## src/rtl/branch_pkg.sv

```systemverilog
// Shared definitions for the decode-stage branch resolution controller:
// comparator mode codes, forwarding select codes, FSM states and the
// operand-usage helpers.
package branch_pkg;

  localparam logic [2:0] CMP_NONE = 3'b000;
  localparam logic [2:0] CMP_EQ   = 3'b001;
  localparam logic [2:0] CMP_NE   = 3'b010;
  localparam logic [2:0] CMP_GTZ  = 3'b011;
  localparam logic [2:0] CMP_GEZ  = 3'b100;
  localparam logic [2:0] CMP_LTZ  = 3'b101;
  localparam logic [2:0] CMP_LEZ  = 3'b110;
  localparam logic [2:0] CMP_GE   = 3'b111;

  localparam logic [1:0] FWD_RF = 2'd0;
  localparam logic [1:0] FWD_E  = 2'd1;
  localparam logic [1:0] FWD_M  = 2'd2;

  typedef enum logic {
    IDLE  = 1'b0,
    STALL = 1'b1
  } state_t;

  // rs feeds every real compare mode
  function automatic logic rs_used(input logic [2:0] mode);
    return mode != CMP_NONE;
  endfunction

  // rt only matters for the two-operand compares
  function automatic logic rt_used(input logic [2:0] mode);
    return (mode == CMP_EQ) || (mode == CMP_NE) || (mode == CMP_GE);
  endfunction

endpackage

```

## src/rtl/branch_resolve_ctrl_if.sv

```systemverilog
// D-stage branch interface between the pipeline (master) and the branch
// resolution controller (slave). With BRANCH_STATS_EN defined the
// statistics counters are carried here as extra controller outputs.
interface branch_resolve_ctrl_if;

  logic       br_valid_d;
  logic [2:0] cmp_mode_d;
  logic [4:0] rs_d;
  logic [4:0] rt_d;
  logic [4:0] wa_e;
  logic [1:0] tnew_e;
  logic [4:0] wa_m;
  logic [1:0] tnew_m;
  logic       cmp_branch;

  logic       stall;
  logic [2:0] cmp_mode;
  logic [1:0] fwd_rs_sel;
  logic [1:0] fwd_rt_sel;
  logic       pc_sel_branch;
  logic       in_delay_slot;
  logic       err_ds_branch;
  logic       err_timeout;
`ifdef BRANCH_STATS_EN
  logic [31:0] br_total;
  logic [31:0] br_taken;
  logic [31:0] br_stall_cycles;
`endif

  modport master (
    output br_valid_d, cmp_mode_d, rs_d, rt_d, wa_e, tnew_e, wa_m, tnew_m,
           cmp_branch,
    input  stall, cmp_mode, fwd_rs_sel, fwd_rt_sel, pc_sel_branch,
           in_delay_slot, err_ds_branch, err_timeout
`ifdef BRANCH_STATS_EN
    , input br_total, br_taken, br_stall_cycles
`endif
  );

  modport slave (
    input  br_valid_d, cmp_mode_d, rs_d, rt_d, wa_e, tnew_e, wa_m, tnew_m,
           cmp_branch,
    output stall, cmp_mode, fwd_rs_sel, fwd_rt_sel, pc_sel_branch,
           in_delay_slot, err_ds_branch, err_timeout
`ifdef BRANCH_STATS_EN
    , output br_total, br_taken, br_stall_cycles
`endif
  );

endinterface

```

## src/rtl/operand_hazard_chk.sv

```systemverilog
// Per-operand RAW check against the in-flight E and M destinations.
// E is the younger producer, so it shadows M when both write r.
module operand_hazard_chk
  import branch_pkg::*;
(
  input  logic [4:0] r,
  input  logic       used,
  input  logic [4:0] wa_e,
  input  logic [1:0] tnew_e,
  input  logic [4:0] wa_m,
  input  logic [1:0] tnew_m,
  output logic       hazard,
  output logic [1:0] fwd_sel
);

  // Hazard when the producer is not yet forwardable, else pick its stage
  always_comb begin
    hazard  = 1'b0;
    fwd_sel = FWD_RF;
    if (used && (r != 5'd0)) begin
      if (wa_e == r) begin
        if (tnew_e != 2'd0) hazard = 1'b1;
        else                fwd_sel = FWD_E;
      end else if (wa_m == r) begin
        if (tnew_m != 2'd0) hazard = 1'b1;
        else                fwd_sel = FWD_M;
      end
    end
  end

endmodule

```

## src/rtl/branch_resolve_ctrl.sv

```systemverilog
// Decode-stage branch resolution controller: stalls D on comparator
// operand hazards, drives comparator mode / forwarding selects, issues
// the NPC branch select and tracks the delay slot.
// Optional: define BRANCH_STATS_EN for branch/stall statistics counters.
module branch_resolve_ctrl
  import branch_pkg::*;
#(
  parameter int STALL_CNT_W = 4,
  parameter int MAX_STALL   = 3
) (
  input  logic                 clk,
  input  logic                 reset,
  branch_resolve_ctrl_if.slave bus
);

  localparam logic [STALL_CNT_W-1:0] MAX_STALL_C = STALL_CNT_W'(MAX_STALL);
  localparam logic [STALL_CNT_W-1:0] CNT_ONE     = STALL_CNT_W'(1);

  state_t                 state_reg, state_next;
  logic [STALL_CNT_W-1:0] stall_cnt_reg, stall_cnt_next;
  logic                   ds_pending_reg, ds_pending_next;
  logic                   err_ds_reg, err_ds_next;
  logic                   err_to_reg, err_to_next;
  logic                   stall, resolve, ds_branch, any_haz;

  // index 0 = rs, index 1 = rt
  logic [4:0] op_r    [2];
  logic       op_used [2];
  logic       op_haz  [2];
  logic [1:0] op_sel  [2];

  assign op_r[0]    = bus.rs_d;
  assign op_r[1]    = bus.rt_d;
  assign op_used[0] = rs_used(bus.cmp_mode_d);
  assign op_used[1] = rt_used(bus.cmp_mode_d);

  generate
    for (genvar gi = 0; gi < 2; gi++) begin : g_op
      operand_hazard_chk u_chk (
        .r      (op_r[gi]),
        .used   (op_used[gi]),
        .wa_e   (bus.wa_e),
        .tnew_e (bus.tnew_e),
        .wa_m   (bus.wa_m),
        .tnew_m (bus.tnew_m),
        .hazard (op_haz[gi]),
        .fwd_sel(op_sel[gi])
      );
    end
  endgenerate

  assign any_haz = op_haz[0] | op_haz[1];

  // Next-state and resolve decision; a delay-slot branch is flagged, never resolved
  always_comb begin
    state_next = state_reg;
    stall      = 1'b0;
    resolve    = 1'b0;
    ds_branch  = 1'b0;
    case (state_reg)
      IDLE: begin
        if (bus.br_valid_d) begin
          if (ds_pending_reg) begin
            ds_branch = 1'b1;
          end else if (any_haz) begin
            stall      = 1'b1;
            state_next = STALL;
          end else begin
            resolve = 1'b1;
          end
        end
      end
      STALL: begin
        if (!bus.br_valid_d) begin
          state_next = IDLE;
        end else if (any_haz) begin
          stall = 1'b1;
        end else begin
          resolve    = 1'b1;
          state_next = IDLE;
        end
      end
      default: state_next = IDLE;
    endcase
  end

  // Counter, delay-slot and sticky-error next values
  always_comb begin
    stall_cnt_next = '0;
    if (stall) begin
      stall_cnt_next = (stall_cnt_reg == '1) ? stall_cnt_reg : stall_cnt_reg + CNT_ONE;
    end
    ds_pending_next = resolve ? 1'b1 : (stall ? ds_pending_reg : 1'b0);
    err_ds_next     = err_ds_reg | ds_branch;
    err_to_next     = err_to_reg | (stall && (stall_cnt_next >= MAX_STALL_C));
  end

  // State and bookkeeping registers
  always_ff @(posedge clk) begin
    if (reset) begin
      state_reg      <= IDLE;
      stall_cnt_reg  <= '0;
      ds_pending_reg <= 1'b0;
      err_ds_reg     <= 1'b0;
      err_to_reg     <= 1'b0;
    end else begin
      state_reg      <= state_next;
      stall_cnt_reg  <= stall_cnt_next;
      ds_pending_reg <= ds_pending_next;
      err_ds_reg     <= err_ds_next;
      err_to_reg     <= err_to_next;
    end
  end

  assign bus.stall         = stall;
  assign bus.cmp_mode      = resolve ? bus.cmp_mode_d : CMP_NONE;
  assign bus.pc_sel_branch = resolve & bus.cmp_branch;
  assign bus.fwd_rs_sel    = op_sel[0];
  assign bus.fwd_rt_sel    = op_sel[1];
  assign bus.in_delay_slot = ds_pending_reg;
  assign bus.err_ds_branch = err_ds_reg;
  assign bus.err_timeout   = err_to_reg;

`ifdef BRANCH_STATS_EN
  logic [31:0] br_total_reg, br_taken_reg, br_stall_cycles_reg;

  // Wrapping statistics counters
  always_ff @(posedge clk) begin
    if (reset) begin
      br_total_reg        <= '0;
      br_taken_reg        <= '0;
      br_stall_cycles_reg <= '0;
    end else begin
      if (resolve)                  br_total_reg        <= br_total_reg + 32'd1;
      if (resolve && bus.cmp_branch) br_taken_reg       <= br_taken_reg + 32'd1;
      if (stall)                    br_stall_cycles_reg <= br_stall_cycles_reg + 32'd1;
    end
  end

  assign bus.br_total        = br_total_reg;
  assign bus.br_taken        = br_taken_reg;
  assign bus.br_stall_cycles = br_stall_cycles_reg;
`endif

endmodule
```

## src/flat_wrapper.sv

```systemverilog
// flat-port wrapper written by rule: the top's interface ports become plain ports
module branch_resolve_ctrl_flat import branch_pkg::*;
#(
  parameter int STALL_CNT_W = 4,
  parameter int MAX_STALL   = 3
)
  (clk, reset, bus_br_valid_d, bus_cmp_mode_d, bus_rs_d, bus_rt_d, bus_wa_e, bus_tnew_e, bus_wa_m, bus_tnew_m, bus_cmp_branch, bus_stall, bus_cmp_mode, bus_fwd_rs_sel, bus_fwd_rt_sel, bus_pc_sel_branch, bus_in_delay_slot, bus_err_ds_branch, bus_err_timeout);
  branch_resolve_ctrl_if bus_i ();
  input  logic clk;
  input  logic reset;
  input wire logic [$bits(bus_i.br_valid_d)-1:0] bus_br_valid_d;
  input wire logic [$bits(bus_i.cmp_mode_d)-1:0] bus_cmp_mode_d;
  input wire logic [$bits(bus_i.rs_d)-1:0] bus_rs_d;
  input wire logic [$bits(bus_i.rt_d)-1:0] bus_rt_d;
  input wire logic [$bits(bus_i.wa_e)-1:0] bus_wa_e;
  input wire logic [$bits(bus_i.tnew_e)-1:0] bus_tnew_e;
  input wire logic [$bits(bus_i.wa_m)-1:0] bus_wa_m;
  input wire logic [$bits(bus_i.tnew_m)-1:0] bus_tnew_m;
  input wire logic [$bits(bus_i.cmp_branch)-1:0] bus_cmp_branch;
  output wire logic [$bits(bus_i.stall)-1:0] bus_stall;
  output wire logic [$bits(bus_i.cmp_mode)-1:0] bus_cmp_mode;
  output wire logic [$bits(bus_i.fwd_rs_sel)-1:0] bus_fwd_rs_sel;
  output wire logic [$bits(bus_i.fwd_rt_sel)-1:0] bus_fwd_rt_sel;
  output wire logic [$bits(bus_i.pc_sel_branch)-1:0] bus_pc_sel_branch;
  output wire logic [$bits(bus_i.in_delay_slot)-1:0] bus_in_delay_slot;
  output wire logic [$bits(bus_i.err_ds_branch)-1:0] bus_err_ds_branch;
  output wire logic [$bits(bus_i.err_timeout)-1:0] bus_err_timeout;
  assign bus_i.br_valid_d = bus_br_valid_d;
  assign bus_i.cmp_mode_d = bus_cmp_mode_d;
  assign bus_i.rs_d = bus_rs_d;
  assign bus_i.rt_d = bus_rt_d;
  assign bus_i.wa_e = bus_wa_e;
  assign bus_i.tnew_e = bus_tnew_e;
  assign bus_i.wa_m = bus_wa_m;
  assign bus_i.tnew_m = bus_tnew_m;
  assign bus_i.cmp_branch = bus_cmp_branch;
  assign bus_stall = bus_i.stall;
  assign bus_cmp_mode = bus_i.cmp_mode;
  assign bus_fwd_rs_sel = bus_i.fwd_rs_sel;
  assign bus_fwd_rt_sel = bus_i.fwd_rt_sel;
  assign bus_pc_sel_branch = bus_i.pc_sel_branch;
  assign bus_in_delay_slot = bus_i.in_delay_slot;
  assign bus_err_ds_branch = bus_i.err_ds_branch;
  assign bus_err_timeout = bus_i.err_timeout;
  branch_resolve_ctrl #(.STALL_CNT_W(STALL_CNT_W), .MAX_STALL(MAX_STALL)) u_core (.clk(clk), .reset(reset), .bus(bus_i));
endmodule
```

## config.mk

```make
export PLATFORM = ihp-sg13g2
export DESIGN_NAME = branch_resolve_ctrl_flat
export DESIGN_NICKNAME = d
export VERILOG_FILES = /design/src/rtl/branch_pkg.sv /design/src/rtl/branch_resolve_ctrl_if.sv /design/src/rtl/operand_hazard_chk.sv /design/src/rtl/branch_resolve_ctrl.sv /design/src/flat_wrapper.sv
export SDC_FILE = /design/constraint.sdc
export NUM_CORES = 1
export LEC_CHECK = 0
export BUFFER_PORTS_ARGS = -buffer_cell sg13g2_buf_2
export CAP_MARGIN = 20
export CORE_AREA = 25 25 88 91
export DETAILED_ROUTE_END_ITERATION = 8
export DIE_AREA = 0 0 113 116
export MAX_ROUTING_LAYER = Metal4
export SLEW_MARGIN = 20
export SYNTH_ARGS = -nofsm -noshare
export SYNTH_HDL_FRONTEND = slang
export SYNTH_SLANG_ARGS = --single-unit
```

## constraint.sdc

```tcl
create_clock -name clk -period 2.4 [get_ports clk]
set_clock_uncertainty 0.05 [all_clocks]
set_input_delay 0.6 -clock clk [delete_from_list [all_inputs] [get_ports clk]]
set_output_delay 0.6 -clock clk [all_outputs]
set_load 0.01 [all_outputs]
```

==> results of run 1 <==
==> critical path, cell delays in order <==
cell and delay (ns):
buf_2 0.08, xor2_1 0.11, nor3_2 0.10, nand3_1 0.17
mux2_1 0.18, a22oi_1 0.19, and3_1 0.17, buf_2 0.09
==> stage by stage <==
step                      setup slack (ns)  cell area (um^2)  instances  util (%)  hold WS, ns
after floorplan                     0.2806              1408        101         -       0.2355
after global placement              0.1300              1773        143     44.21       0.2231
after detailed placement           0.08586              1773        143     44.21       0.2277
after CTS                          0.07632              1800        146     44.89       0.2411
after global routing              0.003123              1807        147     45.07       0.2636
final                              0.07145              1807        147     45.07       0.2392
==> cell families after synthesis <==
| logic type | count (synthesis) | synth area share (%) |
|---|---|---|
| AND/OR/NAND/NOR | 47 | 34.36 |
| multiplexers | 2 | 2.674 |
| AO/OA/AOI/OAI | 12 | 8.554 |
| other | 1 | 0.5348 |
| XOR/XNOR | 21 | 22.46 |
| buffers and inverters | 3 | 2.540 |
| flip-flops | 8 | 28.88 |
==> report_power, final <==
| group | internal (mW) | total, mW | switching, mW |
|---|---|---|---|
| sequential | 0.184 | 0.185 | 0.00123 |
| combinational | 0.0410 | 0.0800 | 0.0390 |
| clock | 0.0247 | 0.0529 | 0.0281 |
==> area by class of cell <==
| cell class | instances | area [um^2] | area share [%] |
|---|---|---|---|
| inverters | 2 | 10.89 | 0.6024 |
| tie cells | 8 | 58.06 | 3.213 |
| clock buffers | 3 | 27.22 | 1.506 |
| multi-input cells | 82 | 923.5 | 51.10 |
| repair buffers | 44 | 395.5 | 21.89 |
| flip-flops and latches | 8 | 391.9 | 21.69 |
==> metal layers <==
metal   track usage [%]  up-vias
Metal1                -      434
Metal5                -        -
Metal4                0        0
Metal3            6.215       20
Metal2            9.705      342
==> what timing repair did <==
action	4_1_cts	5_1_grt
gates resized for setup	0	0
setup buffers	0	1
setup endpoints to repair	0	4
==> worst max-delay path by stage <==
stage | startpoint | endpoint
finish | bus_rt_d[4] | bus_cmp_mode[2]
global route | bus_wa_e[4] | bus_cmp_mode[1]
CTS | bus_rt_d[4] | bus_cmp_mode[2]
detailed placement | bus_rt_d[4] | bus_cmp_mode[2]
global placement | bus_wa_e[4] | bus_pc_sel_branch
floorplan | bus_wa_e[4] | bus_cmp_mode[0]
==> Yosys cell counts, types with 2 or more instances <==
library cell / instances
a21oi_1: 6
and3_1: 4
dfrbpq_1: 8
inv_1: 2
mux2_1: 2
nand2_1: 3
nand2b_1: 4
nand3_1: 4
nor2_1: 4
nor2b_1: 6
nor3_1: 11
nor4_1: 2
o21ai_1: 4
xnor2_1: 8
xor2_1: 13
==> flow_summary_export.csv, run 1 <==
group,metric,value,unit
run_status,status,"completed",
placed_design,dp_hpwl,3162,um
floorplanning,die_w,113,um
pwr,p_leak,143.1,nW
detailed_routing,wl_metal2,1895,um
worst_hold_path,whs_endpoint,"u_core.bus.err_ds_branch$_SDFF_PP0_",
clocking,root_buffer,"buf_2",
clocking,numClockSinks,8,
logic_synthesis,synth.distinct_cells,28,
worst_setup_path,worstSetupPathType,"in -> out",
global_routing,antenna_found_initial,0,
logic_synthesis,avgSynthCellArea,14.44,um^2
worst_setup_path,required,1.75,ns
logic_synthesis,yosysTopAreaCell,"dfrbpq_1",
logic_synthesis,synthFlopType,"dfrbpq_1",
pwr,power_density,175.9,nW/um^2
worst_hold_path,hold_start,"u_core.bus.err_ds_branch$_SDFF_PP0_",
detailed_routing,ant_nets,0,
final_layout,layout_common_cells,"buf_2, xor2_1, nor3_1",
floorplanning,die_area,13110,um^2
clocking,cts_tree,"done",
worst_setup_path,rrSetupSlack,1.23,ns
global_routing,grt_max_degree,8,
logic_synthesis,ys_ff_latch,8,
job,drv_cap,0,
clocking,clkLatencyLatePin,0.15,ns
floorplanning,fp.coreArea,4010,um^2
logic_synthesis,syn-cell-area,1357,um^2
logic_synthesis,synth_top_area_share,28.88,%
floorplanning,rows,17,
clocking,clk_path_buf_depth,2,
detailed_routing,drcViolationCount,0,
worst_setup_path,cp_max_fo,6,
detailed_routing,dr.max_layer_used,"Metal4",
clocking,cts_hold_buf,0,
global_routing,first_global_vias,840,
final_layout,largest_register_ffs,4,
final_layout,area_growth,33.15,%
worst_setup_path,worstSetupEndpointType,"output pin",
sta,hold_viol_final,0,
floorplanning,ioPinCount,43,
detailed_routing,drt_iter0_drc,56,
clocking,clkTransAtPathRegs,0.05,ns
sta,fin_crit,2.329,ns
sta,rsz0062_at_grt,"false",
logic_synthesis,seq_area_frac_synth,28.88,%
worst_setup_path,r2r-start,"u_core.bus.in_delay_slot$_SDFFE_PP0P_",
sta,setup_viol,0,
worst_hold_path,whs_path_depth,2,
final_layout,layout.cells.most_common,"buf_2",
sta,drv_fanout,0,
final_layout,fillCellCount,264,
clocking,htree_levels,1,
worst_setup_path,arrival,1.68,ns
detailed_routing,dr.pass1.iters,4,
floorplanning,dieHeight,116,um
final_layout,drive_above_1_share,32.65,%
detailed_routing,wl,3553,um
sta,min_period_over_period,97.02,%
floorplanning,initial_core_util,33.85,%
detailed_routing,wl_metal3,1589,um
final_layout,nNetsFinal,180,
clocking,cts_buffers,3,
detailed_routing,wl_per_cell,24.17,um
sta,tightest_slew,0.2357,ns
sta,fmax,429.5,MHz
floorplanning,n_tap_cell,0,
logic_synthesis,synth_cells,94,
worst_setup_path,r2r_end,"u_core.bus.err_timeout$_SDFF_PP0_",
detailed_routing,via_per_inst,5.415,
global_routing,grt_use_total,5.378,%
worst_setup_path,crit_path_start_kind,"primary input",
global_routing,grt_pass1_wl,5515,um
pwr,p_total,0.3179,mW
logic_synthesis,yosys-top-cells-area,"dfrbpq_1, xor2_1, xnor2_1, nor3_1, a21oi_1",
detailed_routing,vias,796,
logic_synthesis,yosys_warnings,1,
final_layout,diodes,0,
placed_design,gp_congestion,0.7345,
worst_hold_path,hold_class,"reg -> reg",
sta,setup_tns,0,ns
worst_setup_path,reg2reg_depth,5,
placed_design,io_buffers,42,
sta,slew_headroom,90.60,%
sta,drv_slew,0,
detailed_routing,wl_metal4,68,um
pwr,vdd_drop_max,0.4624,mV
global_routing,globalRoute.totalOverflow,0,
Power figures use the tool's default switching activity.
==> run 2: changes to the inputs <==
- CELL_PAD_IN_SITES_DETAIL_PLACEMENT: unset -> 0
- CELL_PAD_IN_SITES_GLOBAL_PLACEMENT: unset -> 1
- CORE_AREA: 25 25 88 91 -> unset
- CORE_MARGIN: unset -> 25
- CORE_UTILIZATION: unset -> 35
- DIE_AREA: 0 0 113 116 -> unset
- PLACE_DENSITY_LB_ADDON: unset -> 0.1
==> run 2 against run 1 <==
Register-to-register slack better by 0.04 ns. Sequential power about the same. Utilization up 3.6 points. Critical path depth unchanged. Via count up 0.88%. Sequential share of layout area unchanged. Clock power down 0.8%. Global-route usage up 0.056 points. First-iteration DRC count up 63%. Total power down 0.41%. Maximum frequency up 2.5%. Setup slack better by 0.056 ns. Critical endpoint unchanged.
==> flow_summary_export.csv, run 2 (synthesis gave the netlist of run 1 again) <==
group,metric,value,unit
clocking,cts_tree,"done",
clocking,clk_path_buf_depth,2,
detailed_routing,wl,3549,um
run_status,status,"completed",
sta,setup_tns,0,ns
placed_design,gp_congestion,0.6539,
final_layout,regArea,391.9,um^2
worst_setup_path,cp_cell_sequence,"buf_2, xor2_1, nor3_2, nand3_1, mux2_1, a22oi_1, and3_1, buf_2",
floorplanning,die_w,112.3,um
worst_setup_path,crit_top_cell,"buf_2",
floorplanning,dieHeight,112.3,um
final_layout,nNetsFinal,180,
detailed_routing,dr.pass1.iters,4,
global_routing,globalRoute.totalOverflow,0,
final_layout,drive_above_1_share,32.65,%
clocking,cts_hold_buf,0,
floorplanning,die_area,12600,um^2
worst_setup_path,path_delay_family,"simple AND/OR/NAND/NOR gates",
worst_setup_path,reg2reg_depth,5,
worst_setup_path,crit_start,"bus_wa_e[4]",
clocking,htree_levels,1,
global_routing,grt_pass1_wl,5220,um
sta,fmax,440.1,MHz
detailed_routing,drcViolationCount,0,
final_layout,area_growth,33.15,%
detailed_routing,wl_per_cell,24.14,um
global_routing,grt_use_total,5.434,%
global_routing,grt_max_degree,8,
placed_design,placed_cell_area,1780,um^2
sta,drv_fanout,0,
worst_setup_path,slowest_delay,0.20,ns
final_layout,diodes,0,
sta,rsz0062_at_grt,"false",
worst_setup_path,arrival,1.62,ns
final_layout,layout_common_cells,"buf_2, xor2_1, nor3_1",
worst_setup_path,r2r_end,"u_core.bus.err_timeout$_SDFF_PP0_",
worst_setup_path,required,1.75,ns
sta,slew_headroom,90.85,%
final_layout,stdcell_area,1807,um^2
final_layout,largest_register_ffs,4,
floorplanning,n_tap_cell,0,
sta,hold_viol_final,0,
global_routing,first_global_vias,820,
sta,whs,0.2340,ns
placed_design,dp_hpwl,3146,um
worst_setup_path,rrSetupSlack,1.27,ns
final_layout,layout.cells.most_common,"buf_2",
clocking,clkTransAtPathRegs,0.05,ns
clocking,post_cts_resized,0,
sta,setup_ws,0.1276,ns
worst_setup_path,cp_max_fo,6,
job,drv_cap,0,
sta,drv_slew,0,
sta,min_period_over_period,94.68,%
sta,tightest_slew,0.2294,ns
final_layout,multi_input_area,923.5,um^2
pwr,p_total,0.3167,mW
clocking,clkLatencyLatePin,0.15,ns
clocking,cts_buffers,3,
detailed_routing,via_per_inst,5.463,
worst_setup_path,worst_path_max_delay_cell,"a22oi_1",
placed_design,dp_slack,0.1327,ns
final_layout,fillCellCount,234,
worst_setup_path,crit_cells,8,
pwr,power_density,175.2,nW/um^2
detailed_routing,vias,803,
floorplanning,rows,16,
worst_setup_path,worstSetupPathType,"in -> out",
worst_setup_path,worstSetupEndpointType,"output pin",
sta,fin_crit,2.272,ns
detailed_routing,ant_nets,0,
worst_setup_path,path_buf_inv,2,
pwr,p_leak,126.9,nW
floorplanning,fp.coreArea,3716,um^2
floorplanning,ioPinCount,43,
sta,setup_viol,0,
detailed_routing,drt_iter0_drc,91,
clocking,numClockSinks,8,
worst_hold_path,hold_start,"u_core.bus.err_ds_branch$_SDFF_PP0_",
floorplanning,initial_core_util,36.52,%
global_routing,antenna_found_initial,0,
worst_hold_path,hold_class,"reg -> reg",
clocking,root_buffer,"buf_2",
pwr,vdd_drop_max,0.3445,mV
worst_setup_path,crit_path_start_kind,"primary input",
placed_design,io_buffers,42,
clocking,postCtsSetupRepairBufs,0,
worst_setup_path,r2r-start,"u_core.bus.in_delay_slot$_SDFFE_PP0P_",
worst_setup_path,worstSetupEndpoint,"bus_cmp_mode[2]",
==> run 2: per-layer routing <==
layer / vias up / track usage, % / routed length, um
Metal5: - / - / 0
Metal1: 434 / - / -
Metal4: 0 / 0.1526 / 87
Metal3: 20 / 5.804 / 1539
Metal2: 349 / 10.23 / 1923
==> run 2: worst min path at each step <==
stage | slack (ns) | cells after the start | endpoint
6_report | 0.23 | 2 | u_core.bus.err_ds_branch$_SDFF_PP0_
5_1_grt | 0.27 | 2 | u_core.bus.err_ds_branch$_SDFF_PP0_
4_1_cts | 0.24 | 2 | u_core.bus.err_ds_branch$_SDFF_PP0_
3_5_place_dp | 0.22 | 2 | u_core.bus.err_ds_branch$_SDFF_PP0_
3_3_place_gp | 0.23 | 2 | u_core.bus.err_ds_branch$_SDFF_PP0_
2_1_floorplan | 0.24 | 2 | u_core.bus.err_ds_branch$_SDFF_PP0_
==> run 2: stage by stage <==
step,util [%],instances
floorplan,-,101
global placement,47.90,144
detailed placement,47.90,144
CTS,48.63,147
global route,48.63,147
finish,48.63,147
==> run 2: final cells by class <==
| cell class | instances | share of cell area, % |
|---|---|---|
| tie cells | 8 | 3.213 |
| flip-flops and latches | 8 | 21.69 |
| clock buffers | 3 | 1.506 |
| repair buffers | 44 | 21.89 |
| multi-input cells | 82 | 51.10 |
| inverters | 2 | 0.6024 |
==> run 2: power breakdown <==
part / switching (mW) / internal (mW) / total (mW)
registers: 0.00120 / 0.184 / 0.185
clock network: 0.0277 / 0.0247 / 0.0525
logic: 0.0384 / 0.0408 / 0.0792
total: 0.0673 / 0.249 / 0.317
==> run 2: worst reg2reg max path: stages, from the launching register on <==
cell and delay [ns]:
dfrbpq_1 0.19, nor2b_1 0.08, nor2b_1 0.19, nand2b_1 0.26, or2_1 0.16, o21ai_1 0.07
==> run 3: changes to the inputs <==
- BUFFER_PORTS_ARGS: -buffer_cell sg13g2_buf_2 -> -buffer_cell sg13g2_buf_4
- CORE_UTILIZATION: 35 -> 34
- SYNTH_HIERARCHICAL: unset -> 1
==> run 3 against run 2 <==
Hold slack better by 0.024 ns. Area after synthesis increased by 0.94%. Global-route usage increased by 0.19 points. Largest power group unchanged.
==> flow_summary_export.csv, run 3 <==
group,metric,value,unit
final_layout,drive_above_1_share,31.61,%
sta,fin_crit,2.273,ns
floorplanning,initial_core_util,36.02,%
sta,drv_slew,0,
floorplanning,ioPinCount,43,
sta,setup_tns,0,ns
final_layout,diodes,0,
detailed_routing,wl,3616,um
worst_setup_path,slowest_delay,0.16,ns
worst_setup_path,cp_max_fo,4,
pwr,seqPwrFrac,55.9,%
detailed_routing,via_per_inst,5.129,
run_status,status,"completed",
final_layout,layout_common_cells,"buf_4, xor2_1, nor3_1",
worst_setup_path,cp_cell_sequence,"buf_4, xor2_1, nor3_2, and3_1, nor3_1, or2_2, nor3_2, and2_1, buf_4",
logic_synthesis,yosys-top-cells-count,"xor2_1, nor3_1, dfrbpq_1, nor2_1",
placed_design,dp_cells,152,
clocking,cts_buffers,3,
global_routing,globalRoute.totalOverflow,0,
clocking,clkLatencyLatePin,0.15,ns
worst_setup_path,worstSetupPathType,"in -> out",
clocking,cts_tree,"done",
worst_setup_path,crit_start,"bus_rt_d[1]",
clocking,clk_path_buf_depth,2,
detailed_routing,vias,795,
worst_setup_path,crit_path_start_kind,"primary input",
logic_synthesis,yosys-top-cells-area,"dfrbpq_1, xor2_1, nor3_1, xnor2_1, a21oi_1",
pwr,p_clk_share,15.6,%
sta,min_period_over_period,94.71,%
pwr,comb_power_share,28.5,%
detailed_routing,drt_iter0_drc,34,
clocking,numClockSinks,8,
floorplanning,rows,16,
global_routing,grt_use_total,5.625,%
clocking,htree_levels,1,
sta,setup_viol,0,
pwr,p_int,0.2617,mW
pwr,switchingPower,0.06825,mW
sta,slew_headroom,89.32,%
pwr,p_leak,120.4,nW
final_layout,nNetsFinal,188,
logic_synthesis,yosysTopAreaCell,"dfrbpq_1",
detailed_routing,drcViolationCount,0,
sta,tightest_slew,0.2679,ns
final_layout,largest_register_ffs,4,
logic_synthesis,ys_ff_latch,8,
pwr,p_total,0.3300,mW
worst_hold_path,hold_start,"u_core/bus.err_timeout$_SDFF_PP0_",
sta,rsz0062_at_grt,"false",
clocking,root_buffer,"buf_2",
logic_synthesis,synthFlopType,"dfrbpq_1",
worst_setup_path,worstSetupEndpointType,"output pin",
job,drv_cap,0,
final_layout,fillCellCount,223,
sta,drv_fanout,0,
logic_synthesis,yosys_warnings,6,
final_layout,final_cells,155,
sta,hold_viol_final,0,
clocking,clkTransAtPathRegs,0.05,ns
global_routing,first_global_vias,873,
global_routing,antenna_found_initial,0,
logic_synthesis,seq_area_frac_synth,28.61,%
floorplanning,dieHeight,113.5,um
final_layout,layout.cells.most_common,"buf_4",
detailed_routing,dr.pass1.iters,4,
logic_synthesis,syn-cell-area,1370,um^2
worst_setup_path,r2r-start,"u_core/state_reg$_SDFF_PP0_",
global_routing,grt_pass1_wl,5500,um
final_layout,area_growth,51.79,%
detailed_routing,ant_nets,0,
placed_design,gp_congestion,0.7017,
floorplanning,die_w,113.5,um
pwr,power_density,158.7,nW/um^2
worst_setup_path,worst_path_max_delay_cell,"or2_2",
logic_synthesis,synth_top_area_share,28.61,%
pwr,vdd_drop_max,1.763,mV
worst_hold_path,hold_class,"reg -> reg",
logic_synthesis,synth_cells,101,
floorplanning,fp.coreArea,3803,um^2
worst_setup_path,required,1.75,ns
placed_design,dp_hpwl,3297,um
logic_synthesis,avgSynthCellArea,13.56,um^2
floorplanning,die_area,12880,um^2
placed_design,io_buffers,42,
worst_setup_path,arrival,1.62,ns
sta,fmax,439.9,MHz
logic_synthesis,synth.distinct_cells,24,
global_routing,grt_max_degree,7,
pwr,switching_share,20.68,%
logic_synthesis,yosysMostFrequentCell,"xor2_1",
detailed_routing,wl_per_cell,23.33,um
floorplanning,n_tap_cell,0,
==> run 3: cell types whose count changed in the layout (fill, tap and decap cells not counted), sizes merged, moves of 2 or more <==
cell    change
and2        +5
inv         +5
mux2        -2
nand2b      -3
nor2        +4
nor2b       -5
or2         +2
xnor2       -3
xor2        +3
==> run 3: power groups by stage <==
stage               clock (mW)  sequential, mW  combinational, mW
floorplan                    0           0.187             0.0405
global placement             0           0.187             0.0924
detailed placement           0           0.187             0.0938
CTS                     0.0538           0.184             0.0940
global route            0.0609           0.184              0.104
finish                  0.0515           0.185             0.0940
==> run 3: worst paths after layout <==
kind | to | slack [ns] | cells past startpoint
hold reg to reg | u_core/bus.err_timeout$_SDFF_PP0_ | 0.26 | 2
setup reg to reg | u_core/stall_cnt_reg[1]$_SDFF_PP0_ | 1.53 | 3
hold / removal | u_core/bus.err_timeout$_SDFF_PP0_ | 0.26 | 2
setup / recovery | bus_cmp_mode[0] | 0.13 | 9
==> run 3: metrics by stage <==
stage	worst slack, ns	hold WS (ns)	cell area [um^2]	util (%)
after detailed placement	0.02532	0.2500	2045	53.77
final	0.1269	0.2582	2079	54.68
after global placement	0.08419	0.2302	2045	53.77
after global routing	0.02994	0.2895	2079	54.68
after CTS	0.02424	0.2637	2072	54.48
after floorplan	0.2970	0.2355	1421	-
==> run 3: cell type report <==
class	instances	area, um^2	area share (%)
Multi-Input combinational cell	85	939.9	45.20
Timing Repair Buffer	44	624.2	30.02
Sequential cell	8	391.9	18.85
Tie cell	8	58.06	2.792
Inverter	7	38.10	1.832
Clock buffer	3	27.22	1.309
==> run 3: kinds of logic (layout without fill, tap and decap cells) <==
logic type / after synthesis / count (layout) / synth area share [%]
flops: 8 / 8 / 28.61
compound gates: 12 / 12 / 8.207
simple gates: 52 / 52 / 37.62
xor+xnor: 21 / 21 / 22.25
other cells: 1 / 8 / 0.5298
buf+inv: 7 / 54 / 2.782
==> run 3: repair_timing <==
action | 4_1_cts | 5_1_grt
resized for setup | 0 | 1
hold buffers | 0 | 0
setup endpoints to repair | 0 | 4
setup buffers | 0 | 0
==> run 3: per-layer routing <==
metal / vias up / routed length [um] / GRT usage (%)
Metal1: 460 / - / -
Metal2: 331 / 1875 / 9.576
Metal3: 4 / 1729 / 6.903
Metal4: 0 / 11 / 0
Metal5: - / 0 / -
==> run 3: worst max-delay path: cells and delay by family <==
family	cells	cell delay, ns
XOR/XNOR	1	0.11
buffers and inverters	2	0.15
AND/OR/NAND/NOR	6	0.77
